This run uses the ASAP7 PDK with modified .lib files. The gates' delay, capacitance and power values were changed, so the results differ from those of the original ASAP7. The other PDK files (.lef, .gds, wire RC) are unchanged.

**src/rtl/fifo_pkt_pkg.sv**
```systemverilog
// Shared widths, parser state encoding and output-buffer entry layout for the
// length-prefixed FIFO packet reader.
package fifo_pkt_pkg;

    localparam int DATA_W    = 8;
    localparam int BUF_DEPTH = 3;
    localparam int LEN_W     = 8;

    typedef enum logic {
        HDR = 1'b0,
        PAY = 1'b1
    } state_t;

    typedef struct packed {
        logic              sop;
        logic              eop;
        logic [DATA_W-1:0] data;
    } pkt_entry_t;

endpackage

```
**src/rtl/pkt_skid_buf.sv**
```systemverilog
// Small circular output buffer holding {sop, eop, data} entries between the
// packet parser and the downstream valid/ready stream.
module pkt_skid_buf
    import fifo_pkt_pkg::*;
#(
    parameter  int DEPTH = BUF_DEPTH,
    localparam int OCC_W = $clog2(DEPTH + 1)
) (
    input  logic             CLK,
    input  logic             RSTn,
    input  logic             push,
    input  pkt_entry_t       push_entry,
    input  logic             pop,
    output pkt_entry_t       head,
    output logic [OCC_W-1:0] occ
);

    localparam int PTR_W = (DEPTH > 1) ? $clog2(DEPTH) : 1;

    pkt_entry_t       mem [DEPTH];
    logic [PTR_W-1:0] wr_ptr;
    logic [PTR_W-1:0] rd_ptr;

    function automatic logic [PTR_W-1:0] bump(input logic [PTR_W-1:0] ptr);
        return (ptr == PTR_W'(DEPTH - 1)) ? '0 : ptr + PTR_W'(1);
    endfunction

    // NOTE: storage is not reset; occ gates every read of it, so stale contents never escape.
    always_ff @(posedge CLK) begin
        if (push) begin
            mem[wr_ptr] <= push_entry;
        end
    end

    // NOTE: clocked state uses <= so every register samples pre-edge values, independent of block order.
    always_ff @(posedge CLK or negedge RSTn) begin
        if (!RSTn) begin
            wr_ptr <= '0;
            rd_ptr <= '0;
            occ    <= '0;
        end else begin
            if (push) begin
                wr_ptr <= bump(wr_ptr);
            end
            if (pop) begin
                rd_ptr <= bump(rd_ptr);
            end
            unique case ({push, pop})
                2'b10:   occ <= occ + OCC_W'(1);
                2'b01:   occ <= occ - OCC_W'(1);
                default: occ <= occ;
            endcase
        end
    end

    assign head = mem[rd_ptr];

endmodule

```
**src/rtl/fifo_pkt_reader.sv**
```systemverilog
// Pops length-prefixed packets from a registered-read FIFO, strips the length
// header and streams the payload with sop/eop framing over valid/ready.
module fifo_pkt_reader #(
    parameter int BUF_DEPTH = fifo_pkt_pkg::BUF_DEPTH,
    parameter int DATA_W    = fifo_pkt_pkg::DATA_W
) (
    input  logic              CLK,
    input  logic              RSTn,
    input  logic              en,
    input  logic              fifo_empty,
    input  logic [DATA_W-1:0] fifo_rdata,
    output logic              fifo_read,
    output logic              m_valid,
    input  logic              m_ready,
    output logic [DATA_W-1:0] m_data,
    output logic              m_sop,
    output logic              m_eop,
    output logic              err_zero_len,
    output logic [15:0]       pkt_cnt,
    output logic              busy
);
    import fifo_pkt_pkg::*;

    localparam int OCC_W = $clog2(BUF_DEPTH + 1);

    state_t           state_q;
    state_t           state_d;
    logic [LEN_W-1:0] remain_q;
    logic [LEN_W-1:0] remain_d;
    logic [LEN_W-1:0] len_q;
    logic [LEN_W-1:0] len_d;
    logic             rd_pend;
    logic             run_q;
    logic             err_d;
    logic             push;
    logic             pop;
    pkt_entry_t       push_entry;
    pkt_entry_t       head;
    logic [OCC_W-1:0] occ;
    logic [OCC_W:0]   inflight;

    // A read is allowed only if the buffer can absorb it plus the byte already in flight;
    // run_q keeps reads off during reset without a combinational path from RSTn.
    assign inflight  = {1'b0, occ} + (OCC_W + 1)'(rd_pend);
    assign fifo_read = run_q & en & ~fifo_empty & (inflight < (OCC_W + 1)'(BUF_DEPTH));

    // NOTE: every output of this block gets a default first, so no path can infer a latch.
    always_comb begin
        state_d    = state_q;
        remain_d   = remain_q;
        len_d      = len_q;
        err_d      = 1'b0;
        push       = 1'b0;
        push_entry = '0;
        if (rd_pend) begin
            unique case (state_q)
                HDR: begin
                    if (fifo_rdata == '0) begin
                        err_d = 1'b1;
                    end else begin
                        len_d    = LEN_W'(fifo_rdata);
                        remain_d = LEN_W'(fifo_rdata);
                        state_d  = PAY;
                    end
                end
                PAY: begin
                    push            = 1'b1;
                    push_entry.sop  = (remain_q == len_q);
                    push_entry.eop  = (remain_q == LEN_W'(1));
                    push_entry.data = fifo_rdata;
                    remain_d        = remain_q - LEN_W'(1);
                    if (remain_q == LEN_W'(1)) begin
                        state_d = HDR;
                    end
                end
                default: state_d = HDR;
            endcase
        end
    end

    always_ff @(posedge CLK or negedge RSTn) begin
        if (!RSTn) begin
            state_q      <= HDR;
            remain_q     <= '0;
            len_q        <= '0;
            rd_pend      <= 1'b0;
            run_q        <= 1'b0;
            err_zero_len <= 1'b0;
            pkt_cnt      <= '0;
        end else begin
            state_q      <= state_d;
            remain_q     <= remain_d;
            len_q        <= len_d;
            rd_pend      <= fifo_read;
            run_q        <= 1'b1;
            err_zero_len <= err_d;
            if (pop && head.eop) begin
                pkt_cnt <= pkt_cnt + 16'd1;
            end
        end
    end

    pkt_skid_buf #(
        .DEPTH(BUF_DEPTH)
    ) u_buf (
        .CLK       (CLK),
        .RSTn      (RSTn),
        .push      (push),
        .push_entry(push_entry),
        .pop       (pop),
        .head      (head),
        .occ       (occ)
    );

    // Outputs are forced to zero while empty so reset and idle show clean values.
    assign m_valid = (occ != '0);
    assign pop     = m_valid & m_ready;
    assign m_data  = m_valid ? head.data : '0;
    assign m_sop   = m_valid & head.sop;
    assign m_eop   = m_valid & head.eop;
    assign busy    = (state_q == PAY) | rd_pend | m_valid;

endmodule

```
**config.mk**
```make
export PLATFORM = asap7
export DESIGN_NAME = fifo_pkt_reader
export DESIGN_NICKNAME = d
export VERILOG_FILES = /design/src/rtl/fifo_pkt_pkg.sv /design/src/rtl/pkt_skid_buf.sv /design/src/rtl/fifo_pkt_reader.sv
export SDC_FILE = /design/constraint.sdc
export NUM_CORES = 1
export LEC_CHECK = 0
export ABC_AREA = 1
export CORE_UTILIZATION = 60
export CORNER = WC
export CTS_BUF_LIST = BUFx16f_ASAP7_75t_R
export CTS_CLUSTER_SIZE = 16
export DETAILED_ROUTE_END_ITERATION = 16
export DONT_BUFFER_PORTS = 1
export PLACE_DENSITY = 0.78
export SLEW_MARGIN = 20
export SYNTH_ARGS = -nofsm -noshare
export SYNTH_HDL_FRONTEND = slang
export SYNTH_HIERARCHICAL = 1
export SYNTH_MINIMUM_KEEP_SIZE = 0
export SYNTH_SLANG_ARGS = --single-unit
export WC_NLDM_LIB_FILES = /design/modified/asap7sc7p5t_AO_RVT_SS_nldm_211120.lib /design/modified/asap7sc7p5t_INVBUF_RVT_SS_nldm_220122.lib /design/modified/asap7sc7p5t_OA_RVT_SS_nldm_211120.lib /design/modified/asap7sc7p5t_SIMPLE_RVT_SS_nldm_211120.lib /design/modified/asap7sc7p5t_SEQ_RVT_SS_nldm_220123.lib
```
**constraint.sdc**
```tcl
# times in ps, capacitances in fF
create_clock -name CLK -period 670 [get_ports CLK]
set_input_delay 67 -clock CLK [delete_from_list [all_inputs] [get_ports CLK]]
set_output_delay 67 -clock CLK [all_outputs]
set_load 10 [all_outputs]
```
**asap7_excerpts/config.mk**
```make
# From asap7/config.mk (excerpt)
# The design's config.mk overrides what is set with ?=.
export DONT_USE_CELLS          = *x1p*_ASAP7* *xp*_ASAP7*
export DONT_USE_CELLS          += SDF* ICG*
export IO_PLACER_H             ?= M4
export IO_PLACER_V             ?= M5
export MIN_ROUTING_LAYER       ?= M2
export MIN_CLK_ROUTING_LAYER   ?= M4
export MAX_ROUTING_LAYER       ?= M7
```
**asap7_excerpts/tech.lef**
```lef
# From asap7/lef/asap7_tech_1x_201209.lef (excerpt)
LAYER M1
  TYPE ROUTING ;
  DIRECTION VERTICAL ;
  PITCH 0.036 ;
  WIDTH 0.018 ;
END M1
LAYER M2
  TYPE ROUTING ;
  DIRECTION HORIZONTAL ;
  WIDTH 0.018 ;
  PITCH 0.045 0.036 ;
END M2
LAYER M3
  TYPE ROUTING ;
  DIRECTION VERTICAL ;
  PITCH 0.036 ;
  WIDTH 0.018 ;
END M3
LAYER M4
  TYPE ROUTING ;
  DIRECTION HORIZONTAL ;
  PITCH 0.048 ;
  WIDTH 0.024 ;
END M4
LAYER M5
  TYPE ROUTING ;
  DIRECTION VERTICAL ;
  PITCH 0.048 ;
  WIDTH 0.024 ;
END M5
LAYER M6
  TYPE ROUTING ;
  DIRECTION HORIZONTAL ;
  PITCH 0.064 ;
  WIDTH 0.032 ;
END M6
LAYER M7
  TYPE ROUTING ;
  DIRECTION VERTICAL ;
  PITCH 0.064 ;
  WIDTH 0.032 ;
  TYPE ROUTING ;
  DIRECTION VERTICAL ;
END M7
# From asap7/lef/asap7sc7p5t_28_R_1x_220121a.lef (excerpt)
SITE asap7sc7p5t
  CLASS CORE ;
  SIZE 0.054 BY 0.270 ;
END asap7sc7p5t
```
**asap7_excerpts/setRC.tcl**
```tcl
# From asap7/setRC.tcl (excerpt)
# Resistance in kohm and capacitance in fF, per um of wire. Final timing uses extracted values instead.
set_layer_rc -layer M2 -resistance 4.62311E-02 -capacitance 1.84542E-01
set_layer_rc -layer M3 -resistance 3.63251E-02 -capacitance 1.53955E-01
set_layer_rc -layer M4 -resistance 2.03083E-02 -capacitance 1.89434E-01
set_layer_rc -layer M5 -resistance 1.93005E-02 -capacitance 1.71593E-01
set_layer_rc -layer M6 -resistance 1.18619E-02 -capacitance 1.76146E-01
set_layer_rc -layer M7 -resistance 1.25311E-02 -capacitance 1.47030E-01
set_wire_rc -signal -resistance 3.23151E-02 -capacitance 1.73323E-01
set_wire_rc -clock -resistance 5.13971E-02 -capacitance 1.44549E-01
```
**asap7_excerpts/modified/cells.lib**
```liberty
/* modified .lib (not the original values) */
/* An excerpt, not the whole library; the values are the modified ones that the flow read. It holds,
   for a selection of cell families, the type with the most total area after synthesis of run 1. It
   also covers part of the worst setup path after layout of run 1. Delay tables are given for some
   arcs of that path, cut to the rows and columns near its slews and loads. The other tables are
   samples, cut to their first index points. Units and nominal conditions, the same in each file,
   are given once. Everything else is left out. */
/* /design/modified/asap7sc7p5t_AO_RVT_SS_nldm_211120.lib (modified) */
library (asap7sc7p5t_AO_RVT_SS_nldm_211120) {
  delay_model : table_lookup;
  capacitive_load_unit (1,ff);
  leakage_power_unit : "1pW";
  time_unit : "1ps";
  voltage_unit : "1V";
  nom_voltage : 0.63;
  lu_table_template (delay_template_7x7_x1) {
    variable_1 : input_net_transition;
    variable_2 : total_output_net_capacitance;
  }
  cell (AO21x1_ASAP7_75t_R) {
    area : 0.08748;
    leakage_power () {
      value : 1691.3;
    }
    pin (Y) {
      direction : output;
      function : "(A1 * A2) + (B)";
      max_capacitance : 46.08;
      timing () {
        related_pin : "A1";
        timing_sense : positive_unate;
        timing_type : combinational;
        cell_rise (delay_template_7x7_x1) {
          index_1 ("5, 10");
          index_2 ("0.72, 1.44");
          values ( \
            "26.2475, 31.8328", \
            "27.5907, 33.1793" \
          );
        }
      }
    }
    pin (A1) {
      direction : input;
      capacitance : 0.535086;
    }
    pin (A2) {
      direction : input;
      capacitance : 0.549382;
    }
    pin (B) {
      direction : input;
      capacitance : 0.550307;
    }
  }
}
/* /design/modified/asap7sc7p5t_INVBUF_RVT_SS_nldm_220122.lib (modified) */
library (asap7sc7p5t_INVBUF_RVT_SS_nldm_211120) {
  lu_table_template (delay_template_7x7_x1) {
    variable_1 : input_net_transition;
    variable_2 : total_output_net_capacitance;
  }
  cell (BUFx12f_ASAP7_75t_R) {
    area : 0.26244;
    leakage_power () {
      value : 18896.7;
    }
    pin (Y) {
      direction : output;
      function : "A";
      max_capacitance : 368.64;
      timing () {
        related_pin : "A";
        timing_sense : positive_unate;
        timing_type : combinational;
        cell_rise (delay_template_7x7_x1) {
          index_1 ("5, 10, 20");
          index_2 ("5.76, 11.52");
          values ( \
            "22.3824, 26.5956", \
            "24.4184, 28.6328", \
            "28.3105, 32.4975" \
          );
        }
      }
    }
    pin (A) {
      direction : input;
      capacitance : 1.6536;
    }
  }
  cell (INVx1_ASAP7_75t_R) {
    area : 0.04374;
    leakage_power () {
      value : 1364.81;
    }
    pin (Y) {
      direction : output;
      function : "!A";
      max_capacitance : 46.08;
      timing () {
        related_pin : "A";
        timing_sense : negative_unate;
        timing_type : combinational;
        cell_rise (delay_template_7x7_x1) {
          index_1 ("20, 40, 80");
          index_2 ("1.44, 2.88, 5.76, 11.52, 23.04");
          values ( \
            "23.0331, 33.7129, 54.8589, 97.1586, 181.833", \
            "30.8501, 42.4417, 63.6488, 105.82, 190.186", \
            "41.4017, 57.4126, 81.1193, 123.421, 207.521" \
          );
        }
        cell_fall (delay_template_7x7_x1) {
          index_1 ("40, 80");
          index_2 ("2.88, 5.76");
          values ( \
            "36.7128, 52.7534", \
            "50.632, 70.5456" \
          );
        }
      }
    }
    pin (A) {
      direction : input;
      capacitance : 0.54404;
    }
  }
}
/* /design/modified/asap7sc7p5t_OA_RVT_SS_nldm_211120.lib (modified) */
library (asap7sc7p5t_OA_RVT_SS_nldm_211120) {
  lu_table_template (delay_template_7x7_x1) {
    variable_1 : input_net_transition;
    variable_2 : total_output_net_capacitance;
  }
  power_lut_template (power_template_7x7_x1) {
    variable_1 : input_transition_time;
    variable_2 : total_output_net_capacitance;
  }
  cell (OAI21x1_ASAP7_75t_R) {
    area : 0.11664;
    leakage_power () {
      value : 2558.34;
    }
    pin (Y) {
      direction : output;
      function : "(!A1 * !A2) + (!B)";
      max_capacitance : 46.08;
      timing () {
        related_pin : "A1";
        timing_sense : negative_unate;
        timing_type : combinational;
        cell_rise (delay_template_7x7_x1) {
          index_1 ("5, 10");
          index_2 ("0.72, 1.44, 2.88");
          values ( \
            "13.9031, 18.2052, 26.6773", \
            "15.2011, 19.4827, 28.0157" \
          );
        }
      }
      internal_power () {
        related_pin : "B";
        when : "(!A1 * A2)";
        rise_power (power_template_7x7_x1) {
          index_1 ("5, 10");
          index_2 ("0.72, 1.44, 2.88");
          values ( \
            "0.184822, 0.187135, 0.189164", \
            "0.181537, 0.183845, 0.187116" \
          );
        }
      }
    }
    pin (A1) {
      direction : input;
      capacitance : 1.02824;
    }
    pin (A2) {
      direction : input;
      capacitance : 0.874367;
    }
    pin (B) {
      direction : input;
      capacitance : 1.16756;
    }
  }
}
/* /design/modified/asap7sc7p5t_SIMPLE_RVT_SS_nldm_211120.lib (modified) */
library (asap7sc7p5t_SIMPLE_RVT_SS_nldm_211120) {
  lu_table_template (delay_template_7x7_x1) {
    variable_1 : input_net_transition;
    variable_2 : total_output_net_capacitance;
  }
  power_lut_template (power_template_7x7_x1) {
    variable_1 : input_transition_time;
    variable_2 : total_output_net_capacitance;
  }
  cell (AND2x2_ASAP7_75t_R) {
    area : 0.08748;
    leakage_power () {
      value : 2777.91;
    }
    pin (Y) {
      direction : output;
      function : "(A * B)";
      max_capacitance : 92.16;
      timing () {
        related_pin : "A";
        timing_sense : positive_unate;
        timing_type : combinational;
        cell_rise (delay_template_7x7_x1) {
          index_1 ("5, 10");
          index_2 ("1.44, 2.88, 5.76");
          values ( \
            "48.1637, 57.8211, 74.8306", \
            "50.5908, 60.2434, 77.2648" \
          );
        }
      }
    }
    pin (A) {
      direction : input;
      capacitance : 0.411696;
    }
    pin (B) {
      direction : input;
      capacitance : 0.451157;
    }
  }
  cell (NAND2x1_ASAP7_75t_R) {
    area : 0.08748;
    leakage_power () {
      value : 1682.83;
    }
    pin (Y) {
      direction : output;
      function : "(!A) + (!B)";
      max_capacitance : 46.08;
      timing () {
        related_pin : "B";
        timing_sense : negative_unate;
        timing_type : combinational;
        cell_fall (delay_template_7x7_x1) {
          index_1 ("80, 160, 320");
          index_2 ("0.72, 1.44, 2.88");
          values ( \
            "25.2646, 33.0052, 45.2887", \
            "31.7776, 42.5956, 59.4655", \
            "38.808, 53.5565, 77.0103" \
          );
        }
      }
      internal_power () {
        related_pin : "B";
        rise_power (power_template_7x7_x1) {
          index_1 ("5, 10, 20");
          index_2 ("0.72, 1.44");
          values ( \
            "0.153286, 0.15808", \
            "0.14699, 0.152994", \
            "0.142102, 0.14534" \
          );
        }
      }
    }
    pin (A) {
      direction : input;
      capacitance : 0.961895;
    }
    pin (B) {
      direction : input;
      capacitance : 0.961422;
    }
  }
  cell (NAND2x2_ASAP7_75t_R) {
    area : 0.1458;
    pin (Y) {
      direction : output;
      function : "(!A) + (!B)";
      max_capacitance : 92.16;
      timing () {
        related_pin : "A";
        timing_sense : negative_unate;
        timing_type : combinational;
        cell_rise (delay_template_7x7_x1) {
          index_1 ("40, 80, 160");
          index_2 ("5.76, 11.52, 23.04");
          values ( \
            "47.0807, 67.927, 109.201", \
            "62.8658, 84.5429, 126.22", \
            "85.518, 115.095, 160.291" \
          );
        }
      }
    }
    pin (A) {
      direction : input;
      capacitance : 1.86287;
    }
    pin (B) {
      direction : input;
      capacitance : 1.98739;
    }
  }
  cell (NOR2x1_ASAP7_75t_R) {
    area : 0.08748;
    leakage_power () {
      value : 1609.51;
    }
    pin (Y) {
      direction : output;
      function : "(!A * !B)";
      max_capacitance : 46.08;
      timing () {
        related_pin : "A";
        timing_sense : negative_unate;
        timing_type : combinational;
        cell_rise (delay_template_7x7_x1) {
          index_1 ("5, 10, 20");
          index_2 ("0.72, 1.44");
          values ( \
            "17.2914, 23.0576", \
            "19.3152, 25.1241", \
            "22.8187, 28.671" \
          );
        }
      }
    }
    pin (A) {
      direction : input;
      capacitance : 0.723958;
    }
    pin (B) {
      direction : input;
      capacitance : 0.735854;
    }
  }
  cell (OR3x1_ASAP7_75t_R) {
    area : 0.08748;
    leakage_power () {
      value : 1634.37;
    }
    pin (Y) {
      direction : output;
      function : "(A) + (B) + (C)";
      max_capacitance : 46.08;
      timing () {
        related_pin : "A";
        timing_sense : positive_unate;
        timing_type : combinational;
        cell_rise (delay_template_7x7_x1) {
          index_1 ("5, 10");
          index_2 ("0.72, 1.44");
          values ( \
            "30.9938, 38.8456", \
            "33.8036, 41.694" \
          );
        }
      }
    }
    pin (A) {
      direction : input;
      capacitance : 0.439343;
    }
    pin (B) {
      direction : input;
      capacitance : 0.408722;
    }
    pin (C) {
      direction : input;
      capacitance : 0.409139;
    }
  }
  cell (TIEHIx1_ASAP7_75t_R) {
    area : 0.04374;
    leakage_power () {
      value : 1.91848;
    }
    pin (H) {
      direction : output;
      function : "1";
    }
  }
  cell (XOR2x2_ASAP7_75t_R) {
    area : 0.16038;
    leakage_power () {
      value : 5562.69;
    }
    pin (Y) {
      direction : output;
      function : "(A * !B) + (!A * B)";
      max_capacitance : 92.16;
      timing () {
        related_pin : "A";
        timing_sense : positive_unate;
        timing_type : combinational;
        when : "!B";
        cell_rise (delay_template_7x7_x1) {
          index_1 ("5, 10, 20");
          index_2 ("1.44, 2.88, 5.76");
          values ( \
            "32.7206, 38.7684, 49.1889", \
            "34.1634, 40.1983, 50.6114", \
            "36.6488, 42.6835, 53.0798" \
          );
        }
      }
    }
    pin (A) {
      direction : input;
      capacitance : 0.762529;
    }
    pin (B) {
      direction : input;
      capacitance : 0.81104;
    }
  }
}
/* /design/modified/asap7sc7p5t_SEQ_RVT_SS_nldm_220123.lib (modified) */
library (asap7sc7p5t_SEQ_RVT_SS_nldm_220123) {
  lu_table_template (delay_template_7x7) {
    variable_1 : input_net_transition;
    variable_2 : total_output_net_capacitance;
  }
  power_lut_template (passive_power_template_7x1) {
    variable_1 : input_transition_time;
  }
  cell (DFFASRHQNx1_ASAP7_75t_R) {
    area : 0.37908;
    leakage_power () {
      value : 5926.5;
    }
    pin (QN) {
      direction : output;
      function : "IQN";
      max_capacitance : 46.08;
      timing () {
        related_pin : "CLK";
        timing_sense : non_unate;
        timing_type : rising_edge;
        cell_fall (delay_template_7x7) {
          index_1 ("5, 10, 20");
          index_2 ("0.72, 1.44, 2.88, 5.76");
          values ( \
            "94.8075, 105.844, 122.595, 146.844", \
            "96.9693, 108.031, 124.785, 149.017", \
            "101.337, 112.371, 129.131, 153.374" \
          );
        }
      }
    }
    pin (CLK) {
      direction : input;
      capacitance : 0.394924;
      internal_power () {
        when : "(!D * !RESETN * !SETN * !QN)";
        rise_power (passive_power_template_7x1) {
          index_1 ("5, 10, 20");
          values ( \
            "0.220759, 0.219124, 0.216534" \
          );
        }
      }
    }
    pin (D) {
      direction : input;
      capacitance : 0.480308;
    }
    pin (RESETN) {
      direction : input;
      capacitance : 0.640663;
    }
    pin (SETN) {
      direction : input;
      capacitance : 0.934033;
    }
    ff (IQN,IQNN) {
      clear : "!SETN";
      clocked_on : "CLK";
      next_state : "!D";
      preset : "!RESETN";
    }
  }
}
```
Results with the modified .lib:
# The excerpt's cells in the synthesized netlist of run 1
# cell_type n total_area_um2
set synth_cell_usage {}
lappend synth_cell_usage {DFFASRHQNx1 42 15.921}
lappend synth_cell_usage {OAI21x1 59 6.882}
lappend synth_cell_usage {NAND2x1 57 4.986}
lappend synth_cell_usage {AO21x1 46 4.024}
lappend synth_cell_usage {NOR2x1 41 3.587}
lappend synth_cell_usage {XOR2x2 19 3.047}
lappend synth_cell_usage {INVx1 65 2.843}
lappend synth_cell_usage {BUFx12f 4 1.050}
lappend synth_cell_usage {NAND2x2 6 0.875}
lappend synth_cell_usage {AND2x2 8 0.700}
lappend synth_cell_usage {OR3x1 3 0.262}
lappend synth_cell_usage {TIEHIx1 2 0.087}
lappend synth_cell_usage {{other types (18)} 104 17.700}
lappend synth_cell_usage {{all cells} 456 61.965}

# Cell delays on the worst setup path of the routed design of run 1
# Loads are pin plus wire capacitance. Wire resistance can move a delay away from a plain table lookup.
dict set report layout_path_start {
  path_kind {register -> output}
  launch_clock_arrival_ps 64.4
}
# cell_type pins edge_in_out input_wire_delay_ps input_slew_ps load_cap_fF arc_delay_ps
set layout_arcs {}
lappend layout_arcs {DFFASRHQNx1 {CLK to QN} {rise to fall} 0.0 15.2 2.62 124.0}
lappend layout_arcs {INVx1 {A to Y} {fall to rise} 0.1 68.2 2.22 46.2}
lappend layout_arcs {INVx1 {A to Y} {rise to fall} 0.1 57.1 2.97 43.1}
lappend layout_arcs {NAND2x2 {A to Y} {fall to rise} 0.2 48.9 21.53 103.8}
lappend layout_arcs {NAND2x1 {B to Y} {rise to fall} 2.6 196.5 1.15 40.3}
lappend layout_arcs {INVx1 {A to Y} {fall to rise} 0.2 54.2 10.32 102.6}
dict set report layout_path_end {
  arrival_time_ps 528.8
  required_time_ps 603.0
  path_slack_ps 74.2
}

Results with the modified .lib:
==> flow_summary.yaml, run 1 <==
worst_setup_path:
  critPathMaxFanout: 10
  critPathKind: "reg -> out"
  worstPathRequired_ps: 603
  critical_path_arrival_ps: 529
  end_kind: "output port"
  critPathLaunchType: "flop"
placed_design:
  post-place-ws_ps: 135
  place_congestion: 0.541
  io_buffers: 0
  place_hpwl_um: 783
clock_tree:
  clk_pin_slew_ps: 15
  cts_tree: "built"
  cts_max_path_buffers: 2
  cts.htree.levels: 3
  root_buffer: "BUFx16f"
  cts_sinks: 72
  clkLatencyLatePin_ps: 66
  cts_buffers: 9
floorplanning:
  die_area_um2: 148
  fp.dieH_um: 12.2
  coreArea_um2: 101
  io_pins: 43
  start_util_pct: 61.4
  fp.dieW_um: 12.2
  rows: 37
power:
  swShare_pct: 44.9
  clkPwrFrac_pct: 17.9
  switchingPower_mw: 0.266
  leakage_nw: 1060
  p_comb_share_pct: 48.7
  seqPwrFrac_pct: 33.4
  p_int_mw: 0.326
  powerDensity_nw_per_um2: 8580
  ir_drop_mv: 3.36
detailed_routing:
  finalWirelength_um: 1070
  wl_m3_um: 567
  drtIter0Drc: 63
  wl_m2_um: 375
  m4_length_um: 95
  final_antenna_net_count: 0
  dr.pass1.iters: 3
  wl_per_cell_um: 1.83
  num_vias: 3908
  post_drt_via_cell_ratio: 6.69
  drc: 0
synth:
  synthFlopType: "DFFASRHQNx1"
  synthArstFlopShare_pct: 58.3
  yosysUniqueCellTypes: 30
  postSynthAreaPerCell_um2: 0.136
  ys_ff_latch: 72
  syn-cell-area_um2: 62.0
  ys_seq_area_share_pct: 39.8
  yosys_warnings: 33
  netlist_instances: 456
finish:
  num_antenna_cells: 0
  final_layout_size_suffix_gt1_share_pct: 20.2
  syn2layout_area_growth_pct: 11.5
  nets: 518
timing:
  worst_pin_slew_ps: 223
  slew_viol_final: 0
  tns_ps: 0
  rsz0062_at_grt: "false"
  period_share_pct: 88.9
  setup_viol: 0
  fmax_mhz: 1680
  min_period_ps: 596
  hold_viol_final: 0
  finClkSkew_ps: 4.64
  setup_ws_ps: 74.2
  slew_headroom_pct: 30.4
min_path:
  hold_path_class: "in -> reg"
flow_run:
  max_cap_violations: 0
grt:
  grt_pass1_wl_um: 1750
  grt_overflow: 0
  grt_max_degree: 43
  grt_use_total_pct: 9.21
  grt_pass1_vias: 3638
run_status:
  status: "finished clean"
synth_stat cells (4+ instances only):
cell	n	area, um^2
NOR2x2	8	1.17
XNOR2x2	6	0.962
NAND2x1	57	4.99
XOR2x2	19	3.05
DFFHQNx1	30	8.75
BUFx12f	4	1.05
AOI21x1	10	1.17
BUFx2	7	0.510
AND2x2	8	0.700
BUFx3	5	0.437
NAND2x2	6	0.875
DFFASRHQNx1	42	15.9
AO21x1	46	4.02
INVx1	65	2.84
OA21x2	11	1.12
OA22x2	10	1.46
OAI21x1	59	6.88
NOR2x1	41	3.59
layer usage:
metal | global-route usage [%] | part of all wire (%) | vias up
M1 | - | - | 1497
M2 | 20.0 | 35 | 2185
M3 | 19.4 | 53 | 191
M4 | 2.47 | 8.9 | 35
M5 | 3.17 | 3.2 | 0
M6 | 0 | 0 | 0
M7 | 0 | 0 | -
area by class of cell:
type / count / area (um^2)
clock inverter: 7 / 0.467
inverter: 71 / 3.31
fill: 518 / 31.8
tap: 74 / 2.16
multi-input combinational: 294 / 31.8
tie: 43 / 1.88
clock buffer: 9 / 2.89
sequential: 72 / 24.7
timing repair buffer: 14 / 1.97
path summary, 6_finish.rpt:
kind | startpoint | end | slack [ps] | cells past startpoint
setup reg to reg | u_buf/rd_ptr[1]$_DFFE_PN0P_ | pkt_cnt[11]$_DFFE_PN0P_ | 133 | 11
max in group asynchronous | RSTn | pkt_cnt[10]$_DFFE_PN0P_ | 600 | 2
min in group asynchronous | RSTn | len_q[7]$_DFFE_PN0P_ | 21 | 2
hold reg to reg | u_buf/mem[0][2]$_DFFE_PP_ | u_buf/mem[0][2]$_DFFE_PP_ | 108 | 2
setup / recovery | u_buf/occ[0]$_DFFE_PN0P_ | m_data[0] | 74 | 5
hold / removal | fifo_rdata[6] | remain_q[6]$_DFFE_PN0P_ | 3 | 2
critical path, cell delays in order (launching register included):
cell and delay, ps:
DFFASRHQNx1 124, INVx1 46, INVx1 43, NAND2x2 104
NAND2x1 40, INVx1 103
power groups by stage:
stage / combinational (mW) / sequential [mW] / clock (mW)
3_3_place_gp: 0.284 / 0.199 / 0
4_1_cts: 0.290 / 0.198 / 0.107
5_1_grt: 0.301 / 0.201 / 0.110
6_report: 0.289 / 0.198 / 0.106
3_5_place_dp: 0.287 / 0.200 / 0
2_1_floorplan: 0.260 / 0.197 / 0
cells by family (layout without fill, tap and decap cells):
group	after synthesis	count (layout)	synth area share (%)
buffers and inverters	88	101	8.80
AO/OA/AOI/OAI	138	138	24.2
AND/OR/NAND/NOR	131	131	20.6
other	2	43	0.141
XOR/XNOR	25	25	6.47
flip-flops	72	72	39.8
layout by cell type (no fill, tap or decap), types with 3 or more instances in the layout:
cell type / instances
AND2x2: 8
AND3x1: 3
AO21x1: 46
AOI21x1: 10
BUFx16f: 9
BUFx6f: 13
DFFASRHQNx1: 42
DFFHQNx1: 30
INVx1: 68
INVx4: 5
NAND2x1: 57
NAND2x2: 6
NOR2x1: 41
NOR2x2: 8
OA21x2: 11
OA22x2: 10
OAI21x1: 59
OR3x1: 3
TIEHIx1: 43
XNOR2x2: 6
XOR2x2: 19
state kept, by name, indices dropped and copies added (netlist names), 2 cells and up:
register      flops
u_buf/mem        30
pkt_cnt          16
len_q             8
remain_q          8
u_buf/occ         2
u_buf/rd_ptr      2
u_buf/wr_ptr      2
per-stage QoR:
stage | cells | power (mW) | utilization (%) | hold WS [ps] | instance area, um^2
after detailed placement | 566 | 0.488 | 65.0 | 34.5 | 65.5
after global placement | 566 | 0.483 | 65.0 | 34.7 | 65.5
after floorplan | 497 | 0.456 | - | 33.7 | 63.8
final | 584 | 0.593 | 68.5 | 3.34 | 69.1
after CTS | 583 | 0.595 | 68.4 | 1.37 | 69.0
after global routing | 584 | 0.612 | 68.5 | 0.923 | 69.1
timing repair:
item	in CTS	in global routing
hold buffers	1	1
setup endpoints to repair	0	0
hold endpoints to repair	42	3
setup buffers	0	0
Power figures use the tool's default switching activity.
==> inputs of run 2 (changes only) <==
Settings changed: SETUP_SLACK_MARGIN set to 20.0, SYNTH_HIERARCHICAL 1 to unset, SYNTH_MINIMUM_KEEP_SIZE 0 to unset.
Results with the modified .lib:
==> run 2 against run 1 <==
Fmax rose by 17%. Worst hold slack improved by 2.5 ps. Total power fell by 7.4%. Clock power rose by 7%. Non-clock buffer count rose by 3. Critical endpoint is now m_data[7]. Largest power group unchanged.
==> flow_summary.yaml, run 2 <==
detailed_routing:
  num_vias: 3663
  wl_m3_um: 473
  wl_per_cell_um: 1.72
  m4_length_um: 90
  wl_m2_um: 388
  top_layer: "M5"
  final_antenna_net_count: 0
  finalWirelength_um: 988
  dr.pass1.iters: 3
  drc: 0
  drtIter0Drc: 111
  post_drt_via_cell_ratio: 6.38
power:
  powerDensity_nw_per_um2: 8040
  p_total_mw: 0.549
  leakage_nw: 1080
  ir_drop_mv: 3.62
synth:
  synth_simple_gate_area_share_pct: 24.8
  yosys-top-cells-area: "DFFASRHQNx1 26%, DFFHQNx1 14%, NOR2x1 9.5%"
  ys_seq_area_share_pct: 40.7
  synthFlopType: "DFFASRHQNx1"
  yosys_warnings: 1
  netlist_instances: 447
  syn-cell-area_um2: 60.7
  synth_top_area_share_pct: 26.2
  synth.cells.most_frequent: "67 x INVx1, 66 x NOR2x1, 44 x NAND2x1"
  postSynthAreaPerCell_um2: 0.136
  synth_comb_area_leader: "simple AND/OR/NAND/NOR gates"
  synth_top_area_cell: "DFFASRHQNx1"
  yosysUniqueCellTypes: 32
  synthAdderAreaFrac_pct: 0
  ys_ff_latch: 72
  synth.most_common_cell: "INVx1"
  synth-xor-area-share_pct: 5.81
  synth_compound_area_share_pct: 18.8
  synthArstFlopShare_pct: 58.3
timing:
  tns_ps: 0
  finClkSkew_ps: 4.01
  period_share_pct: 76.1
  min_period_ps: 510
  fmax_mhz: 1960
  worst_pin_slew_ps: 235
  setup_viol: 0
  slew_viol_final: 0
  slew_headroom_pct: 26.7
  hold_viol_final: 0
  rsz0062_at_grt: "false"
clock_tree:
  cts_tree: "built"
  cts_max_path_buffers: 2
  cts_sinks: 72
  cts_buffers: 9
  root_buffer: "BUFx16f"
  clk_pin_slew_ps: 15
  cts_setup_buffers: 0
  hold_buffers: 1
  cts.htree.levels: 3
  clkLatencyLatePin_ps: 65
placed_design:
  place_hpwl_um: 739
  place_congestion: 0.541
  io_buffers: 0
  post-place-cells: 552
  dpl_cell_area_um2: 63.9
worst_setup_path:
  r2r_end: "remain_q[3]$_DFFE_PN0P_"
  cp-endpoint: "m_data[7]"
  critical_path_arrival_ps: 443
  max_stage_delay_ps: 143
  rr_worst_depth: 6
  end_kind: "output port"
  regToRegStartpoint: "state_q$_DFFE_PN0P_"
  critPathKind: "reg -> out"
  critPathMaxFanout: 9
  critPathLaunchType: "flop"
  crit_path_start: "u_buf.rd_ptr[1]$_DFFE_PN0P_"
  worstPathRequired_ps: 603
  rrSetupSlack_ps: 170
  path_cells: "NAND2x2 > INVx1 > AO22x1 > OA21x2"
  cp_slowest_cell: "DFFASRHQNx1"
finish:
  num_antenna_cells: 0
  largest_register: "u_buf.mem"
  n_fill_cell: 500
  syn2layout_area_growth_pct: 12.5
  seq_area_um2: 24.7
  multi_input_area_um2: 30.0
  final_cells: 574
  nets: 510
  final_layout_size_suffix_gt1_share_pct: 23.5
  largest_reg_flops: 30
  finalInstanceArea_um2: 68.3
  finish.utilization_pct: 70.3
  final_common_cell: "INVx1"
  top_regs: "u_buf.mem: 30 flops, pkt_cnt: 16 flops"
  mostFrequentLayoutCells: "67 x INVx1, 66 x NOR2x1, 44 x NAND2x1"
grt:
  grt_overflow: 0
  grt_use_total_pct: 8.60
  grt_max_degree: 43
  grt_pass1_vias: 3427
  grt_pass1_wl_um: 1640
min_path:
  whs_path_depth: 2
  hold_path_class: "in -> reg"
floorplanning:
  start_util_pct: 62.5
  coreArea_um2: 97.1
  fp.dieW_um: 12.1
  die_area_um2: 145
  rows: 36
  fp.dieH_um: 12.1
  io_pins: 43
flow_run:
  max_cap_violations: 0
run_status:
  status: "finished clean"
==> run 2: cell count changes after synthesis, moves of 7 or more <==
cell,before,now
OAI21x1,59,26
NOR2x1,41,66
AO21x1,46,25
AO21x2,0,15
NAND2x1,57,44
AO22x1,0,10
INVx2,1,10
OA22x2,10,1
OA21x2,11,18
==> run 2: how the worst min path moves through the flow <==
stage	startpoint	endpoint	slack, ps
after detailed placement	RSTn	pkt_cnt[3]$_DFFE_PN0P_	35
final	fifo_rdata[6]	remain_q[6]$_DFFE_PN0P_	6
after floorplan	RSTn	err_zero_len$_DFF_PN0_	34
after global routing	fifo_rdata[7]	len_q[7]$_DFFE_PN0P_	3
after CTS	RSTn	pkt_cnt[3]$_DFFE_PN0P_	0.3
after global placement	RSTn	pkt_cnt[2]$_DFFE_PN0P_	35
==> run 2: cells by family after synthesis <==
| kind of cell | Yosys count |
|---|---|
| other | 1 |
| AND/OR/NAND/NOR | 148 |
| XOR/XNOR | 22 |
| AO/OA/AOI/OAI | 105 |
| flip-flops | 72 |
| buffers and inverters | 99 |
==> run 2: layout make-up <==
cell class,instances,share of cell area [%]
Multi-Input combinational cell,275,43.9
Sequential cell,72,36.1
Inverter,79,5.40
Clock buffer,10,4.70
Timing Repair Buffer,17,3.44
Tap cell,72,3.07
Tie cell,43,2.75
Clock inverter,6,0.619
==> run 2: metal layers <==
layer  track usage, %  vias to the layer above
M5               2.64                        0
M6                  0                        0
M3               16.1                      155
M7                  0                        -
M4               2.99                       37
M1                  -                     1445
M2               20.5                     2026
==> run 2: power breakdown <==
| part | internal [mW] | total [mW] | switching [mW] | leakage (nW) |
|---|---|---|---|---|
| clock | 0.0741 | 0.113 | 0.0389 | 130 |
| combinational | 0.0843 | 0.236 | 0.151 | 679 |
| sequential | 0.167 | 0.200 | 0.0334 | 274 |
==> run 2: through the flow <==
step | hold WS (ps) | worst slack [ps]
after floorplan | 33.7 | 195
after global placement | 34.8 | 143
after detailed placement | 34.9 | 127
after CTS | 0.279 | 123
after global routing | 3.33 | 145
final | 5.88 | 160
==> run 2: worst max-delay path: cells and delay by family, from the launching register on <==
| kind | cells | cell delay (ps) |
|---|---|---|
| buffers and inverters | 1 | 60 |
| AND/OR/NAND/NOR | 1 | 50 |
| flip-flops | 1 | 143 |
| AO/OA/AOI/OAI | 2 | 124 |
==> inputs of run 3 (changes only) <==
Settings changed: CORE_UTILIZATION 60 to 57.
Clock period 670 ps to 410 ps, I/O delays scaled along.
Results with the modified .lib:
==> run 3 against run 2 <==
The run now ends with negative setup slack unresolved. Global-route usage up 1.7 points. Count of clock-buffer cells in the layout increased by 1. Worst setup slack lost 200 ps. Clock skew grew 1.2 ps. Highest routed layer unchanged.
==> flow_summary.yaml, run 3 (synthesis results as in run 2) <==
worst_setup_path:
  critPathKind: "reg -> reg"
  critPathLaunchType: "flop"
  end_kind: "flop"
  critPathMaxFanout: 5
  worstPathRequired_ps: 453
  critical_path_arrival_ps: 493
  rrSetupSlack_ps: -40
floorplanning:
  start_util_pct: 59.2
  io_pins: 43
  fp.dieW_um: 12.3
  coreArea_um2: 102
  rows: 37
  fp.dieH_um: 12.3
  die_area_um2: 152
finish:
  final_common_cell: "BUFx6f"
  largest_register: "u_buf.mem"
  finish.utilization_pct: 80.2
  n_fill_cell: 363
  final_layout_size_suffix_gt1_share_pct: 44.4
  top_regs: "u_buf.mem: 30 flops, pkt_cnt: 16 flops"
  finalInstanceArea_um2: 82.2
  largest_reg_flops: 30
  syn2layout_area_growth_pct: 35.4
  mostFrequentLayoutCells: "76 x BUFx6f, 55 x INVx1, 43 x TIEHIx1"
  num_antenna_cells: 0
  nets: 584
clock_tree:
  cts.htree.levels: 3
  cts_max_path_buffers: 2
  root_buffer: "BUFx16f"
  clk_pin_slew_ps: 17
  cts_buffers: 9
  clkLatencyLatePin_ps: 67
  cts_tree: "built"
  cts_sinks: 72
detailed_routing:
  final_antenna_net_count: 0
  m4_length_um: 122
  drc: 0
  wl_per_cell_um: 2.03
  finalWirelength_um: 1320
  wl_m2_um: 472
  top_layer: "M5"
  wl_m3_um: 690
  post_drt_via_cell_ratio: 6.59
  num_vias: 4281
  drtIter0Drc: 53
  dr.pass1.iters: 3
power:
  ir_drop_mv: 8.05
  leakage_nw: 1640
  powerDensity_nw_per_um2: 12900
  p_total_mw: 1.06
timing:
  slew_viol_final: 0
  rsz0062_at_grt: "true"
  finClkSkew_ps: 5.19
  fmax_mhz: 2220
  hold_ws_ps: 3.03
  setup_ws_ps: -39.8
  min_period_ps: 450
  worst_pin_slew_ps: 185
  hold_viol_final: 0
  slew_headroom_pct: 42.3
  period_share_pct: 110
  setup_viol: 50
placed_design:
  post-place-ws_ps: -35.6
  dpl_cell_area_um2: 70.5
  place_hpwl_um: 777
  place_congestion: 0.533
  io_buffers: 0
grt:
  grt_pass1_vias: 3977
  grt_use_total_pct: 10.3
  grt_pass1_wl_um: 1970
  grt_max_degree: 43
  grt_overflow: 0
run_status:
  violations: "negative setup slack"
  status: "finished, violations left"
min_path:
  hold_path_class: "in -> async"
flow_run:
  max_cap_violations: 0
-- run 3: changes by cell type in the layout (fill, tap and decap cells not counted), sizes merged --
| cell | before | now |
|---|---|---|
| BUF | 27 | 101 |
-- run 3: worst max-delay path, stage by stage (launching register included) --
cell	delay, ps
DFFASRHQNx1	115
BUFx6f	42
NOR2x2	32
INVx4	25
OR3x1	93
BUFx3	59
NOR2x1	27
AO21x2	31
-- run 3: layout make-up --
| class | instances | area, um^2 | share of cell area, % |
|---|---|---|---|
| flip-flops and latches | 72 | 24.7 | 30.0 |
| well taps | 74 | 2.16 | 2.63 |
| multi-input cells | 275 | 33.1 | 40.3 |
| clock inverters | 5 | 0.437 | 0.532 |
| tie cells | 43 | 1.88 | 2.29 |
| clock buffers | 11 | 3.53 | 4.29 |
| repair inverters | 1 | 0.0583 | 0.0710 |
| inverters | 79 | 4.02 | 4.90 |
| repair buffers | 90 | 12.3 | 15.0 |
-- run 3: repair_timing --
action,CTS,global route
cloned,5,2
pin swaps,21,22
setup buffers,17,9
hold endpoints to repair,61,0
endpoints found under the setup margin,68,64
hold buffers,11,0
-- run 3: worst paths after layout --
| check | from | end | cells past startpoint |
|---|---|---|---|
| max reg2reg | state_q$_DFFE_PN0P_ | u_buf.mem[2][6]$_DFFE_PP_ | 7 |
| min reg2reg | u_buf.wr_ptr[1]$_DFFE_PN0P_ | u_buf.wr_ptr[1]$_DFFE_PN0P_ | 1 |
| min | RSTn | len_q[6]$_DFFE_PN0P_ | 2 |
| max | state_q$_DFFE_PN0P_ | u_buf.mem[2][6]$_DFFE_PP_ | 7 |
| min in group CLK | fifo_rdata[4] | remain_q[4]$_DFFE_PN0P_ | 3 |
| max in group asynchronous | RSTn | pkt_cnt[13]$_DFFE_PN0P_ | 2 |
-- run 3: where the power goes --
| group | internal [mW] | total [mW] | switching [mW] |
|---|---|---|---|
| sequential | 0.272 | 0.320 | 0.0471 |
| clock | 0.133 | 0.203 | 0.0696 |
| combinational | 0.233 | 0.538 | 0.304 |
-- run 3: routing by layer --
layer  up-vias  GRT usage [%]
M7           -              0
M6           0              0
M5           0           2.73
M4          41           2.96
M3         273           21.6
M2        2377           23.1
M1        1590              -
-- run 3: per-stage QoR --
stage                     cells  TNS, ps
after floorplan             489     -319
after global placement      596     -161
after detailed placement    596     -342
after CTS                   644     -550
after global routing        650    -1610
final                       650    -1125
